`config.mk`:
```
export PLATFORM = asap7
export DESIGN_NAME = mem_arbiter
export DESIGN_NICKNAME = d
export VERILOG_FILES = /design/src/rtl/mem_arbiter.sv
export SDC_FILE = /design/constraint.sdc
export NUM_CORES = 1
export LEC_CHECK = 0
export BUFFER_PORTS_ARGS = -buffer_cell BUFx2_ASAP7_75t_R
export CAP_MARGIN = 10
export CORE_ASPECT_RATIO = 0.75
export CORE_MARGIN = 1.2
export CORE_UTILIZATION = 45
export CORNER = TC
export CTS_BUF_LIST = BUFx2_ASAP7_75t_R BUFx4_ASAP7_75t_R BUFx8_ASAP7_75t_R
export CTS_CLUSTER_SIZE = 40
export DETAILED_ROUTE_END_ITERATION = 8
export PLACE_DENSITY = 0.78
export SETUP_SLACK_MARGIN = 2.0
export SYNTH_ARGS = -nofsm -noshare
export SYNTH_HDL_FRONTEND = slang
export SYNTH_SLANG_ARGS = --single-unit
```
`constraint.sdc`:
```
# times in ps, capacitances in fF
create_clock -name i_clk -period 220 [get_ports i_clk]
set_input_delay 11 -clock i_clk [delete_from_list [all_inputs] [get_ports i_clk]]
set_output_delay 11 -clock i_clk [all_outputs]
set_load 0.5 [all_outputs]
```
`src/rtl/mem_arbiter.sv`:
```
// mem_arbiter: shares single-ported main_mem between fetch and data ports, data first.
// Defining MEM_ARB_STARVE_GUARD_EN lets fetch win after MAX_WAIT denied request cycles.
module mem_arbiter #(
  parameter int ADDR_W   = 32,
  parameter int DATA_W   = 32,
  parameter int MEM_LAT  = 1,
  parameter int MAX_WAIT = 4
) (
  input  logic              i_clk,
  input  logic              i_rst_n,
  input  logic              i_if_req,
  input  logic [ADDR_W-1:0] i_if_addr,
  output logic              o_if_gnt,
  output logic              o_if_rvalid,
  output logic [DATA_W-1:0] o_if_rdata,
  input  logic              i_d_req,
  input  logic              i_d_we,
  input  logic [ADDR_W-1:0] i_d_addr,
  input  logic [DATA_W-1:0] i_d_wdata,
  output logic              o_d_gnt,
  output logic              o_d_rvalid,
  output logic [DATA_W-1:0] o_d_rdata,
  output logic [ADDR_W-1:0] o_mem_addr,
  output logic              o_mem_wr_en,
  output logic [DATA_W-1:0] o_mem_wr_val,
  input  logic [DATA_W-1:0] i_mem_rd_val,
  output logic              o_busy
);
  localparam int CNT_W = $clog2(MEM_LAT > 2 ? MEM_LAT : 2);
  typedef enum logic [1:0] {IDLE, ACCESS, RESP} state_t;
  state_t            state_q, state_d;
  logic [CNT_W-1:0]  cnt_q, cnt_d;
  logic              own_data_q, own_data_d;
  logic              we_q, we_d;
  logic [ADDR_W-1:0] addr_q, addr_d;
  logic [DATA_W-1:0] wdata_q, wdata_d, rdata_q, rdata_d;
  logic              access, resp, arb, if_prio, d_win;

  if (MEM_LAT < 1 || MAX_WAIT < 1) begin : g_param_check
    $error("mem_arbiter: MEM_LAT and MAX_WAIT must be >= 1");
  end

`ifdef MEM_ARB_STARVE_GUARD_EN
  localparam int WAIT_W = $clog2(MAX_WAIT + 1);
  logic [WAIT_W-1:0] wait_q, wait_d;
  assign if_prio = wait_q == WAIT_W'(MAX_WAIT);
  assign wait_d  = (!i_if_req || o_if_gnt) ? '0 : if_prio ? wait_q : wait_q + 1'b1;
  always_ff @(posedge i_clk) wait_q <= !i_rst_n ? '0 : wait_d;
`else
  assign if_prio = 1'b0;
`endif

  assign access   = state_q == ACCESS;
  assign resp     = state_q == RESP;
  // RESP arbitrates like IDLE so a new grant overlaps the response cycle
  assign arb      = i_rst_n && !access;
  assign d_win    = i_d_req && !(if_prio && i_if_req);
  assign o_d_gnt  = arb && d_win;
  assign o_if_gnt = arb && i_if_req && !d_win;

  always_comb begin
    state_d    = state_q;
    cnt_d      = cnt_q;
    own_data_d = own_data_q;
    we_d       = we_q;
    addr_d     = addr_q;
    wdata_d    = wdata_q;
    rdata_d    = rdata_q;
    if (access) begin
      cnt_d = cnt_q == '0 ? cnt_q : cnt_q - 1'b1;
      if (cnt_q == '0) begin
        state_d = RESP;
        rdata_d = we_q ? '0 : i_mem_rd_val;
      end
    end else if (o_d_gnt || o_if_gnt) begin
      state_d    = ACCESS;
      cnt_d      = CNT_W'(MEM_LAT - 1);
      own_data_d = o_d_gnt;
      we_d       = o_d_gnt && i_d_we;
      addr_d     = o_d_gnt ? i_d_addr : i_if_addr;
      wdata_d    = o_d_gnt ? i_d_wdata : '0;
    end else begin
      state_d = IDLE;
    end
  end

  always_ff @(posedge i_clk) begin
    if (!i_rst_n) begin
      state_q    <= IDLE;
      cnt_q      <= '0;
      own_data_q <= 1'b0;
      we_q       <= 1'b0;
      addr_q     <= '0;
      wdata_q    <= '0;
      rdata_q    <= '0;
    end else begin
      state_q    <= state_d;
      cnt_q      <= cnt_d;
      own_data_q <= own_data_d;
      we_q       <= we_d;
      addr_q     <= addr_d;
      wdata_q    <= wdata_d;
      rdata_q    <= rdata_d;
    end
  end

  assign o_busy       = access;
  assign o_mem_addr   = access ? addr_q : '0;
  assign o_mem_wr_en  = access && we_q && cnt_q == CNT_W'(MEM_LAT - 1);
  assign o_mem_wr_val = access ? wdata_q : '0;
  assign o_if_rvalid  = resp && !own_data_q;
  assign o_d_rvalid   = resp && own_data_q;
  assign o_if_rdata   = o_if_rvalid ? rdata_q : '0;
  assign o_d_rdata    = o_d_rvalid ? rdata_q : '0;
endmodule

```
# Word-level counts from Yosys, hierarchy flattened
# Cells that the tools add are included.
[word_totals]
regBits = 101
word_cells = 42
in_bits = 133
[classes]
muxes = 13
eq_ne = 3
n_reduce_logical = 16
n_bitwise = 2
addsub = 1
[op_table]
columns = ["cell", "count"]
rows = [
  ["two-way mux 32 bit", 7],
  ["logical AND 1 bit", 9],
  ["two-way mux 1 bit", 4],
  ["two-way mux 2 bit", 2],
  ["AND reduction 2 bit", 2],
  ["zero test 1 bit", 3],
  ["== test 2 x 1 -> 1 bit, second input constant", 1],
  ["== test 2 bit, second input constant", 1],
  ["!= test 2 bit, second input constant", 1],
  ["inverter 1 bit", 2],
  ["nonzero test 2 bit", 1],
  ["logical OR 1 bit", 1],
  ["subtractor 1 bit, second input constant", 1],
]

# Logic depth before layout (Yosys ltp)
# Gate-level depths: netlist of the first run.
[logic_depth]
depth_word = 8
ltp_mapped = 7
ltp_nobuf = 5

# Worst setup path before layout of the first run
# Ideal clock, no wire load.
[synth_path]
path_type = "register to register"
from = "register state_q[1]"
to = "register addr_q[6]"
setup_ps = 20.1
setup_slack_ps = -20.3
period_less_slack_ps = 240.3
n_path_buf = 2
t_arrival_ps = 220.2
stages_incl_launch_ff = 7
required_ps = 199.9
cell_sequence = "DFFHQNx1 > BUFx6f > INVx2 > OAI21x1 > BUFx2 > AO21x1 > OA211x2"
[synth_via]
elab_chain_len = 7
word_cells_on_any_way = 10
[synth_rtl]
columns = ["element", "line", "text"]
rows = [
  ["start: declaration", "31", "state_t state_q, state_d;"],
  ["start signal: assignment", "97", "state_q <= state_d;"],
  ["== test 2 x 1 -> 1 bit *", "53", "assign access = state_q == ACCESS;"],
  ["zero test 1 bit", "56", "assign arb = i_rst_n && !access;"],
  ["logical AND 1 bit", "56", ""],
  ["logical AND 1 bit (2 in series)", "59", "assign o_if_gnt = arb && i_if_req && !d_win;"],
  ["logical OR 1 bit", "75", "end else if (o_d_gnt || o_if_gnt) begin"],
  ["AND reduction 2 bit (no line)", "n/a", ""],
  ["end signal: assignment", "101", "addr_q <= addr_d;"],
  ["end: declaration", "35", "logic [ADDR_W-1:0] addr_q, addr_d;"],
]
# Mark *: on every way between the ends. The rest lies on a longest branch, timed or not.
# A chain may end at the register's enable or synchronous reset.

# Final worst setup path of the first run
[layout_path]
from = "register state_q[0]"
to = "output o_d_rdata[26]"
[layout_via]
elab_chain_len = 3
[layout_rtl]
columns = ["element", "line", "text"]
rows = [
  ["== test 2 bit", "54", "assign resp = state_q == RESP;"],
  ["logical AND 1 bit", "112", "assign o_d_rvalid = resp && own_data_q;"],
  ["two-way mux 32 bit", "114", "assign o_d_rdata = o_d_rvalid ? rdata_q : '0;"],
  ["end: declaration", "22", "output logic [DATA_W-1:0] o_d_rdata,"],
]
# Every way passes these cells.

==> flow_summary.yaml, run 1 <==
detailed_routing:
  dr.pass1.iters: 4
  drcViolationCount: 0
  ant_nets: 0
  routedWlPerCell_um: 2.35
  routed_via_density: 6.80
  route.final.wire_length_mm: 2.87
  num_vias: 8321
  drt_iter0_drc: 210
die:
  die_w_um: 16.9
  core_area_um2: 152
  dieArea_um2: 225
  initial_core_util_pct: 46.8
  boundaryPins: 267
  rows: 39
  fp.dieH_um: 13.3
global_route:
  grt_max_degree: 53
  overflow: 0
  grt_pass1_vias: 7637
  grt_usage_pct: 13.6
  grt_first_pass_wirelength_mm: 3.92
worst_setup_path:
  worstPathArrival_ps: 283
  cp-start-kind: "register"
  crit_required_ps: 209
  path_class: "reg2out"
  path_cells: "INVx2 -> BUFx6f -> OR3x2 -> BUFx6f -> NOR2x1 -> BUFx3"
  crit_top_cell: "BUFx6f"
  crit_path_max_fanout: 8
  path_delay_family: "buffers and inverters"
  slowest_stage: "DFFHQNx1"
  critPathMaxStageDelay_ps: 63
  worst_setup_path_end_kind: "primary output"
  path_buf_inv: 4
logic_synthesis:
  syn_nets: 718
  synth.distinct_cells: 21
  syn_inst: 585
  ys_warn_count: 1
  syn_area_um2: 71.3
  ys_ff_latch: 100
  syn_avg_cell_area_um2: 0.122
  ys_seq_area_share_pct: 40.9
cells_and_area:
  fillers: 538
  layout_commonest_cell: "BUFx2"
  drive_gt1_share_pct: 67.2
  area_delta_synth_final_pct: 77.1
  fin_util_pct: 82.8
  final_cells: 1223
  antennaDiodeCount: 0
  fin_nets: 1273
  layout_common_cells: "BUFx2 (432), BUFx3 (106), DFFHQNx1 (100)"
  postLayoutCellArea_um2: 126
pwr:
  p_leak_uw: 0.132
  ir_worst_vdd_mv: 4.37
  power.density_mw_per_mm2: 10400
clock_tree:
  clock-sinks: 100
  root_buffer: "BUFx4"
  htree_levels: 3
  clock_latency_ps: 67
  clk_pin_slew_ps: 32
  cts_buffer_depth: 2
  cts_made_buffers: 9
  cts_tree: "done"
sta:
  min_period_ps: 294
  fmax_mhz: 3400
  fin_setup_tns_ps: -11213
  fin_ws_ps: -74.4
  slew_viol_final: 0
  finalHoldViolCount: 0
  setup-violations-final: 233
  rsz0062_at_grt: "yes"
  tightest_slew_ps: 117
  period_share_pct: 134
  maxSlewHeadroom_pct: 63.3
  finClkSkew_ps: 5.14
placement:
  place_inst: 905
  routabilityCongestion: 0.576
  dp_slack_ps: -6.64
  dpl-instance-area_um2: 92.5
  io_buffers: 266
  post-dp-hpwl_mm: 1.51
status:
  failed_checks: "setup timing"
  status: "finished, violations left"
run:
  drv_cap: 0
hold_path:
  hold_path.class: "in2reg"
[final cells by class]
| type | count | area [um^2] | area share [%] |
|---|---|---|---|
| clock buffers | 11 | 1.17 | 0.924 |
| well taps | 78 | 2.27 | 1.80 |
| clock inverters | 5 | 0.437 | 0.346 |
| repair buffers | 596 | 51.1 | 40.4 |
| flip-flops and latches | 100 | 29.2 | 23.1 |
| multi-input cells | 357 | 38.6 | 30.6 |
| inverters | 76 | 3.53 | 2.80 |
[worst min-delay path: stages]
cell	delay, ps
BUFx2	15
BUFx2	17
AO32x1	22
OA21x2	23
[registers in the layout, indices dropped and copies added (netlist names)]
name        count
wdata_q        32
state_q         2
rdata_q        32
addr_q         32
own_data_q      1
we_q            1
[final timing paths]
path / start / endpoint / slack, ps / cells after the start
min: i_if_addr[23] / addr_q[23]$_SDFFE_PN0P_ / 2 / 4
min reg2reg: own_data_q$_SDFFE_PN0P_ / own_data_q$_SDFFE_PN0P_ / 68 / 2
max reg2reg: state_q[0]$_SDFF_PN0_ / addr_q[12]$_SDFFE_PN0P_ / -47 / 7
max: state_q[0]$_SDFF_PN0_ / o_d_rdata[26] / -74 / 6
[power breakdown]
group	switching, uW	total (uW)	leakage (uW)	internal [uW]
clock	189	295	0.00189	106
sequential	37.9	619	0.0223	581
combinational	167	404	0.108	237
total	394	1320	0.132	924
[synth_stat cells]
cell type / number / area, um^2
OR3x1: 3 / 0.262
DFFHQNx1: 100 / 29.2
INVx1: 72 / 3.15
AND4x1: 1 / 0.102
NAND2x1: 17 / 1.49
AND3x1: 35 / 3.06
INVx2: 2 / 0.117
INVx4: 1 / 0.0875
NOR2x1: 112 / 9.80
AO221x1: 1 / 0.146
OAI21x1: 1 / 0.117
INVx3: 1 / 0.0729
OA211x2: 16 / 1.87
BUFx2: 46 / 3.35
OA21x2: 17 / 1.74
NAND2x2: 1 / 0.146
BUFx6f: 6 / 0.875
BUFx3: 5 / 0.437
AO21x1: 16 / 1.40
AND2x2: 51 / 4.46
AO32x1: 81 / 9.45
[cell families after synthesis]
family                 count (synthesis)  share of synthesized area, %
AOI/OAI and AO/OA                    132                          20.6
and+or+nand+nor                      220                          27.1
buffers and inverters                133                          11.4
DFF                                  100                          40.9
[metal layers]
metal | wire [um] | vias to the layer above | track usage [%]
M6 | 0 | 0 | 0
M5 | 170 | 0 | 5.67
M3 | 1420 | 835 | 28.1
M2 | 855 | 4208 | 26.8
M7 | 0 | - | 0
M1 | - | 3099 | -
M4 | 425 | 179 | 5.69
[through the flow]
step,total power [uW],hold WS [ps]
final,1320,2.24
after detailed placement,860,34.5
after global placement,856,34.2
after floorplan,791,17.6
after CTS,1250,-17.7
after global routing,1350,-0.899
[repair_timing]
action / in CTS / in global routing
resized for setup: 163 / 92
hold buffers: 193 / 63
setup buffers: 15 / 10
cloned: 18 / 6
hold endpoints to repair: 98 / 57
pin swaps: 47 / 37
setup endpoints to repair: 201 / 233
Power figures use the tool's default switching activity.
==> run 2, diff against run 1 <==
--- a/config.mk
+++ b/config.mk
@@ -14,7 +14,7 @@
 export CTS_BUF_LIST = BUFx2_ASAP7_75t_R BUFx4_ASAP7_75t_R BUFx8_ASAP7_75t_R
 export CTS_CLUSTER_SIZE = 40
 export DETAILED_ROUTE_END_ITERATION = 8
-export PLACE_DENSITY = 0.78
+export PLACE_DENSITY = 0.77
 export SETUP_SLACK_MARGIN = 2.0
 export SYNTH_ARGS = -nofsm -noshare
 export SYNTH_HDL_FRONTEND = slang
==> run 2 against run 1 <==
The flow still finishes with violations (setup timing). Cell area rose by 0.89%. Routed wire length rose by 1.0%. Final cell count fell by 0.82%. Sequential power barely moved. Sequential share of layout area fell by 0.20 points. Core utilization rose by 0.74 points. Die area did not move. Maximum frequency fell by 0.59%. Non-clock buffer count fell by 7. Sequential cell count did not move. Largest cell class unchanged.
==> flow_summary.yaml, run 2 (same netlist as run 1, synthesis figures left out) <==
worst_setup_path:
  crit_required_ps: 209
  crit_path_max_fanout: 12
  r2r_end: "wdata_q[0]$_SDFFE_PN0P_"
  r2r_start: "state_q[1]$_SDFF_PN0_"
  cp-start-kind: "register"
  worstPathArrival_ps: 285
  worstSetupStartpoint: "state_q[1]$_SDFF_PN0_"
  worst_setup_path_end_kind: "primary output"
  r2r_slack_ps: -41
  reg2reg_depth: 9
  worstSetupEndpoint: "o_if_rdata[4]"
  path_class: "reg2out"
clock_tree:
  clock-sinks: 100
  cts_made_buffers: 9
  htree_levels: 3
  cts_buffer_depth: 2
  cts_tree: "done"
  clk_pin_slew_ps: 29
  clock_latency_ps: 66
  root_buffer: "BUFx4"
die:
  core_area_um2: 152
  rows: 39
  die_w_um: 16.9
  fp.dieH_um: 13.3
  dieArea_um2: 225
  initial_core_util_pct: 46.8
  boundaryPins: 267
pwr:
  clkPwrFrac_pct: 21.9
  p_sw_uw: 384
  power.density_mw_per_mm2: 10500
  p_seq_share_pct: 46.3
  power_uw: 1330
  p_sw_share_pct: 28.9
  ir_worst_vdd_mv: 5.43
  pwr-share-comb_pct: 31.8
  p_leak_uw: 0.138
  p_int_uw: 947
global_route:
  grt_first_pass_wirelength_mm: 3.94
  grt_usage_pct: 13.6
  grt_pass1_vias: 7634
  grt_max_degree: 60
  overflow: 0
cells_and_area:
  layout_common_cells: "BUFx2 (409), BUFx3 (116), DFFHQNx1 (100)"
  layout_commonest_cell: "BUFx2"
  area_delta_synth_final_pct: 78.7
  fin_nets: 1264
  fin_util_pct: 83.6
  drive_gt1_share_pct: 65.0
  reg_top3: "addr_q x32, rdata_q x32, wdata_q x32"
  antennaDiodeCount: 0
sta:
  min_period_ps: 296
  setup-violations-final: 231
  fmax_mhz: 3380
  tightest_slew_ps: 106
  maxSlewHeadroom_pct: 66.8
  finalHoldViolCount: 0
  period_share_pct: 135
  slew_viol_final: 0
  finClkSkew_ps: 4.25
  fin_ws_ps: -76.1
  rsz0062_at_grt: "yes"
detailed_routing:
  drcViolationCount: 0
  drt_iter0_drc: 190
  routedWlPerCell_um: 2.39
  dr.pass1.iters: 4
  wl_m4_um: 390
  wl_m3_mm: 1.48
  routed_via_density: 6.88
  ant_nets: 0
  route.final.wire_length_mm: 2.90
  m2_length_um: 881
  num_vias: 8349
status:
  failed_checks: "setup timing"
  status: "finished, violations left"
hold_path:
  hold_path.startpoint: "i_rst_n"
  hold_path.class: "in2reg"
placement:
  post-dp-hpwl_mm: 1.53
  io_buffers: 266
  routabilityCongestion: 0.573
run:
  drv_cap: 0
[run 2: cell types whose count changed in the layout (fill, tap and decap cells not counted), sizes merged]
cell,previous run,this run
AO221,2,1
AND3,38,37
BUF,607,600
INV,81,80
[run 2: per-stage QoR]
stage                     setup WS [ps]  std cells  hold slack (ps)  instance area, um^2  TNS (ps)
after floorplan                   -15.0        585             17.6                 72.4      -450
after global placement            -3.85        910             34.3                 93.0     -43.7
after detailed placement          -9.19        910             34.3                 93.0      -205
after CTS                         -69.7       1150            -8.78                  119     -9235
after global routing              -85.5       1213           0.0864                  127    -12993
final                             -76.1       1213             3.79                  127    -11029
[run 2: worst max-delay path, stage by stage (launching register included)]
cell and delay [ps]:
DFFHQNx1 60, BUFx3 25, BUFx6f 17, OR3x2 47, BUFx6f 32, NOR2x1 14, BUFx3 19
[run 2: timing repair]
action / CTS / global route
setup buffers: 15 / 10
hold buffers: 192 / 51
setup endpoints to repair: 189 / 232
gates cloned: 19 / 7
pin swaps: 15 / 28
gates resized for setup: 208 / 83
endpoints found under the hold margin: 99 / 51
[run 2: cell type report]
class,instances,area [um^2]
Sequential cell,100,29.2
Clock inverter,4,0.292
Clock buffer,11,1.27
Fill cell,602,25.0
Multi-Input combinational cell,355,37.7
Inverter,76,3.47
Timing Repair Buffer,589,53.2
Tap cell,78,2.27
[run 2: metal layers]
layer	vias up	global-route usage (%)	part of all wire [%]
M4	175	5.24	13
M3	818	29.2	51
M7	-	0	0
M6	0	0	0
M2	4282	27.6	30
M1	3074	-	-
M5	0	4.04	5.0
[run 2: how the worst min path moves through the flow]
stage / to / slack [ps] / cells after the start
after floorplan: rdata_q[10]$_SDFFE_PN0P_ / 18 / 1
after global placement: rdata_q[7]$_SDFFE_PN0P_ / 34 / 2
after detailed placement: rdata_q[25]$_SDFFE_PN0P_ / 34 / 2
after CTS: addr_q[9]$_SDFFE_PN0P_ / -9 / 3
after global routing: addr_q[23]$_SDFFE_PN0P_ / 0.09 / 4
final: state_q[1]$_SDFF_PN0_ / 4 / 4
[run 2: power by group through the flow]
stage	clock, uW	combinational [uW]	sequential [uW]
floorplan	0	162	629
global route	303	436	618
finish	292	423	617
CTS	287	363	614
detailed placement	0	232	632
global placement	0	228	632
==> run 3, diff against run 2 <==
--- a/config.mk
+++ b/config.mk
@@ -8,13 +8,13 @@
 export BUFFER_PORTS_ARGS = -buffer_cell BUFx2_ASAP7_75t_R
 export CAP_MARGIN = 10
 export CORE_ASPECT_RATIO = 0.75
-export CORE_MARGIN = 1.2
 export CORE_UTILIZATION = 45
 export CORNER = TC
 export CTS_BUF_LIST = BUFx2_ASAP7_75t_R BUFx4_ASAP7_75t_R BUFx8_ASAP7_75t_R
 export CTS_CLUSTER_SIZE = 40
 export DETAILED_ROUTE_END_ITERATION = 8
 export PLACE_DENSITY = 0.77
+export RECOVER_POWER = 25
 export SETUP_SLACK_MARGIN = 2.0
 export SYNTH_ARGS = -nofsm -noshare
 export SYNTH_HDL_FRONTEND = slang
==> constraint.sdc (replaced) <==
# times in ps, capacitances in fF
create_clock -name i_clk -period 249 [get_ports i_clk]
set_input_delay 12.45 -clock i_clk [delete_from_list [all_inputs] [get_ports i_clk]]
set_output_delay 12.45 -clock i_clk [all_outputs]
set_load 0.5 [all_outputs]
==> run 3 against run 2 <==
The run still ends with setup timing unresolved. Clock skew down 0.59 ps. Cell area decreased by 6.1%. First-iteration DRC count down 3.7%. Clock power shrank 21%. Non-clock buffer count decreased by 31. Core utilization down 7.1 points. Global-route usage shrank 1.1 points. Sequential share of layout area increased by 1.5 points. Routed wire length is 12% lower. Sequential power fell by 12%. Count of clock-buffer cells in the layout is 2 lower. Largest cell class unchanged.
==> flow_summary.yaml, run 3 (same netlist as run 1, synthesis figures left out) <==
worst_setup_path:
  slowest_stage: "DFFHQNx1"
  crit_required_ps: 237
  cp-start-kind: "register"
  worst_setup_path_end_kind: "primary output"
  path_class: "reg2out"
  worstPathArrival_ps: 294
  crit_path_max_fanout: 33
  path_cells: "INVx2 -> BUFx6f -> OR3x1 -> BUFx10 -> NOR2x1 -> BUFx2"
  critPathMaxStageDelay_ps: 62
sta:
  min_period_ps: 307
  finClkSkew_ps: 3.66
  setup-violations-final: 181
  fin_setup_tns_ps: -5770
  rsz0062_at_grt: "yes"
  tightest_slew_ps: 126
  period_share_pct: 123
  fin_ws_ps: -57.9
  finalHoldViolCount: 0
  fmax_mhz: 3260
  maxSlewHeadroom_pct: 60.7
  slew_viol_final: 0
  whs_ps: 5.47
cells_and_area:
  fin_nets: 1231
  area_delta_synth_final_pct: 67.8
  fillers: 603
  reg_top3: "addr_q x32, rdata_q x32, wdata_q x32"
  antennaDiodeCount: 0
  final_cells: 1181
  multi_input_area_um2: 36.9
  layout_common_cells: "BUFx2 (425), DFFHQNx1 (100), BUFx3 (95)"
  regArea_um2: 29.2
  drive_gt1_share_pct: 64.8
  postLayoutCellArea_um2: 120
  layout_commonest_cell: "BUFx2"
detailed_routing:
  routedWlPerCell_um: 2.17
  drcViolationCount: 0
  ant_nets: 0
  routed_via_density: 6.78
  drt_iter0_drc: 183
  dr.pass1.iters: 4
  num_vias: 8011
  route.final.wire_length_mm: 2.56
pwr:
  p_leak_uw: 0.123
  power.density_mw_per_mm2: 9130
  p_sw_share_pct: 29.4
  p_seq_share_pct: 49.8
  clkPwrFrac_pct: 21.2
  pwr-share-comb_pct: 29.0
  ir_worst_vdd_mv: 4.74
  p_sw_uw: 321
  p_int_uw: 770
placement:
  post-dp-hpwl_mm: 1.38
  io_buffers: 266
  place_inst: 893
  routabilityCongestion: 0.552
  dpl-instance-area_um2: 90.7
  dp_slack_ps: 13.3
hold_path:
  hold_path.class: "in2reg"
die:
  core_area_um2: 156
  rows: 40
  dieArea_um2: 213
  die_w_um: 16.5
  fp.dieH_um: 12.9
  boundaryPins: 267
  initial_core_util_pct: 45.6
clock_tree:
  cts_tree: "done"
  clock_latency_ps: 66
  htree_levels: 3
  clk_pin_slew_ps: 28
  root_buffer: "BUFx4"
  cts_buffer_depth: 2
  cts_made_buffers: 9
  clock-sinks: 100
global_route:
  overflow: 0
  grt_first_pass_wirelength_mm: 3.51
  grt_max_degree: 51
  grt_usage_pct: 12.5
  grt_pass1_vias: 7291
status:
  status: "finished, violations left"
  failed_checks: "setup timing"
run:
  drv_cap: 0
## run 3: changes by cell type in the layout (fill, tap and decap cells not counted), moves of 11 or more
cell,change
NOR2x1,-11
BUFx3,-21
AND2x4,-16
NOR2x2,+11
BUFx12f,-26
BUFx2,+16
AND2x2,+16
## run 3: metrics by stage
step / total power (uW) / utilization, %
after floorplan: 691 / -
after global placement: 745 / 58.0
after detailed placement: 748 / 58.0
after CTS: 1050 / 70.8
after global routing: 1120 / 76.5
final: 1090 / 76.5
## run 3: worst max-delay path, delay by kind of cell (launching register included)
family | cells | cell delay (ps)
buffers and inverters | 4 | 90
AND/OR/NAND/NOR | 2 | 55
flip-flops | 1 | 62
## run 3: worst paths after layout
check / startpoint / end / slack, ps / depth (start not counted)
worst max-delay path: state_q[0]$_SDFF_PN0_ / o_if_rdata[24] / -58 / 6
worst min-delay path: i_if_addr[17] / addr_q[17]$_SDFFE_PN0P_ / 5 / 4
worst max register to register: state_q[0]$_SDFF_PN0_ / rdata_q[28]$_SDFFE_PN0P_ / -44 / 10
worst min register to register: own_data_q$_SDFFE_PN0P_ / own_data_q$_SDFFE_PN0P_ / 68 / 2
## run 3: power groups by stage
stage | Sequential (uW) | Clock [uW] | Combinational, uW
after floorplan | 555 | 0 | 135
after global placement | 557 | 0 | 188
after detailed placement | 558 | 0 | 191
after CTS | 540 | 231 | 276
after global routing | 545 | 246 | 327
final | 544 | 231 | 316
## run 3: timing repair
item	4_1_cts	5_1_grt
resized for setup	74	124
pin swaps	13	14
endpoints found under the setup margin	123	176
hold endpoints to repair	98	52
hold buffers	186	50
setup buffers	10	14
cloned	8	11
## run 3: routing by layer
metal	up-vias	wire, um	share of wire, %	GRT usage [%]
M7	-	0	0	0
M6	0	0	0	0
M5	0	123	4.8	3.71
M4	149	348	14	6.01
M3	766	1270	50	25.2
M2	4095	813	32	26.5
M1	3001	-	-	-
## run 3: area by class of cell
type                            instances  share of cell area, %
Timing Repair Buffer                  558                   38.8
Multi-Input combinational cell        352                   30.9
Sequential cell                       100                   24.4
Inverter                               76                   2.93
Tap cell                               80                   1.95
Clock buffer                            9                  0.768
Clock inverter                          5                  0.305
Timing Repair inverter                  1                 0.0488
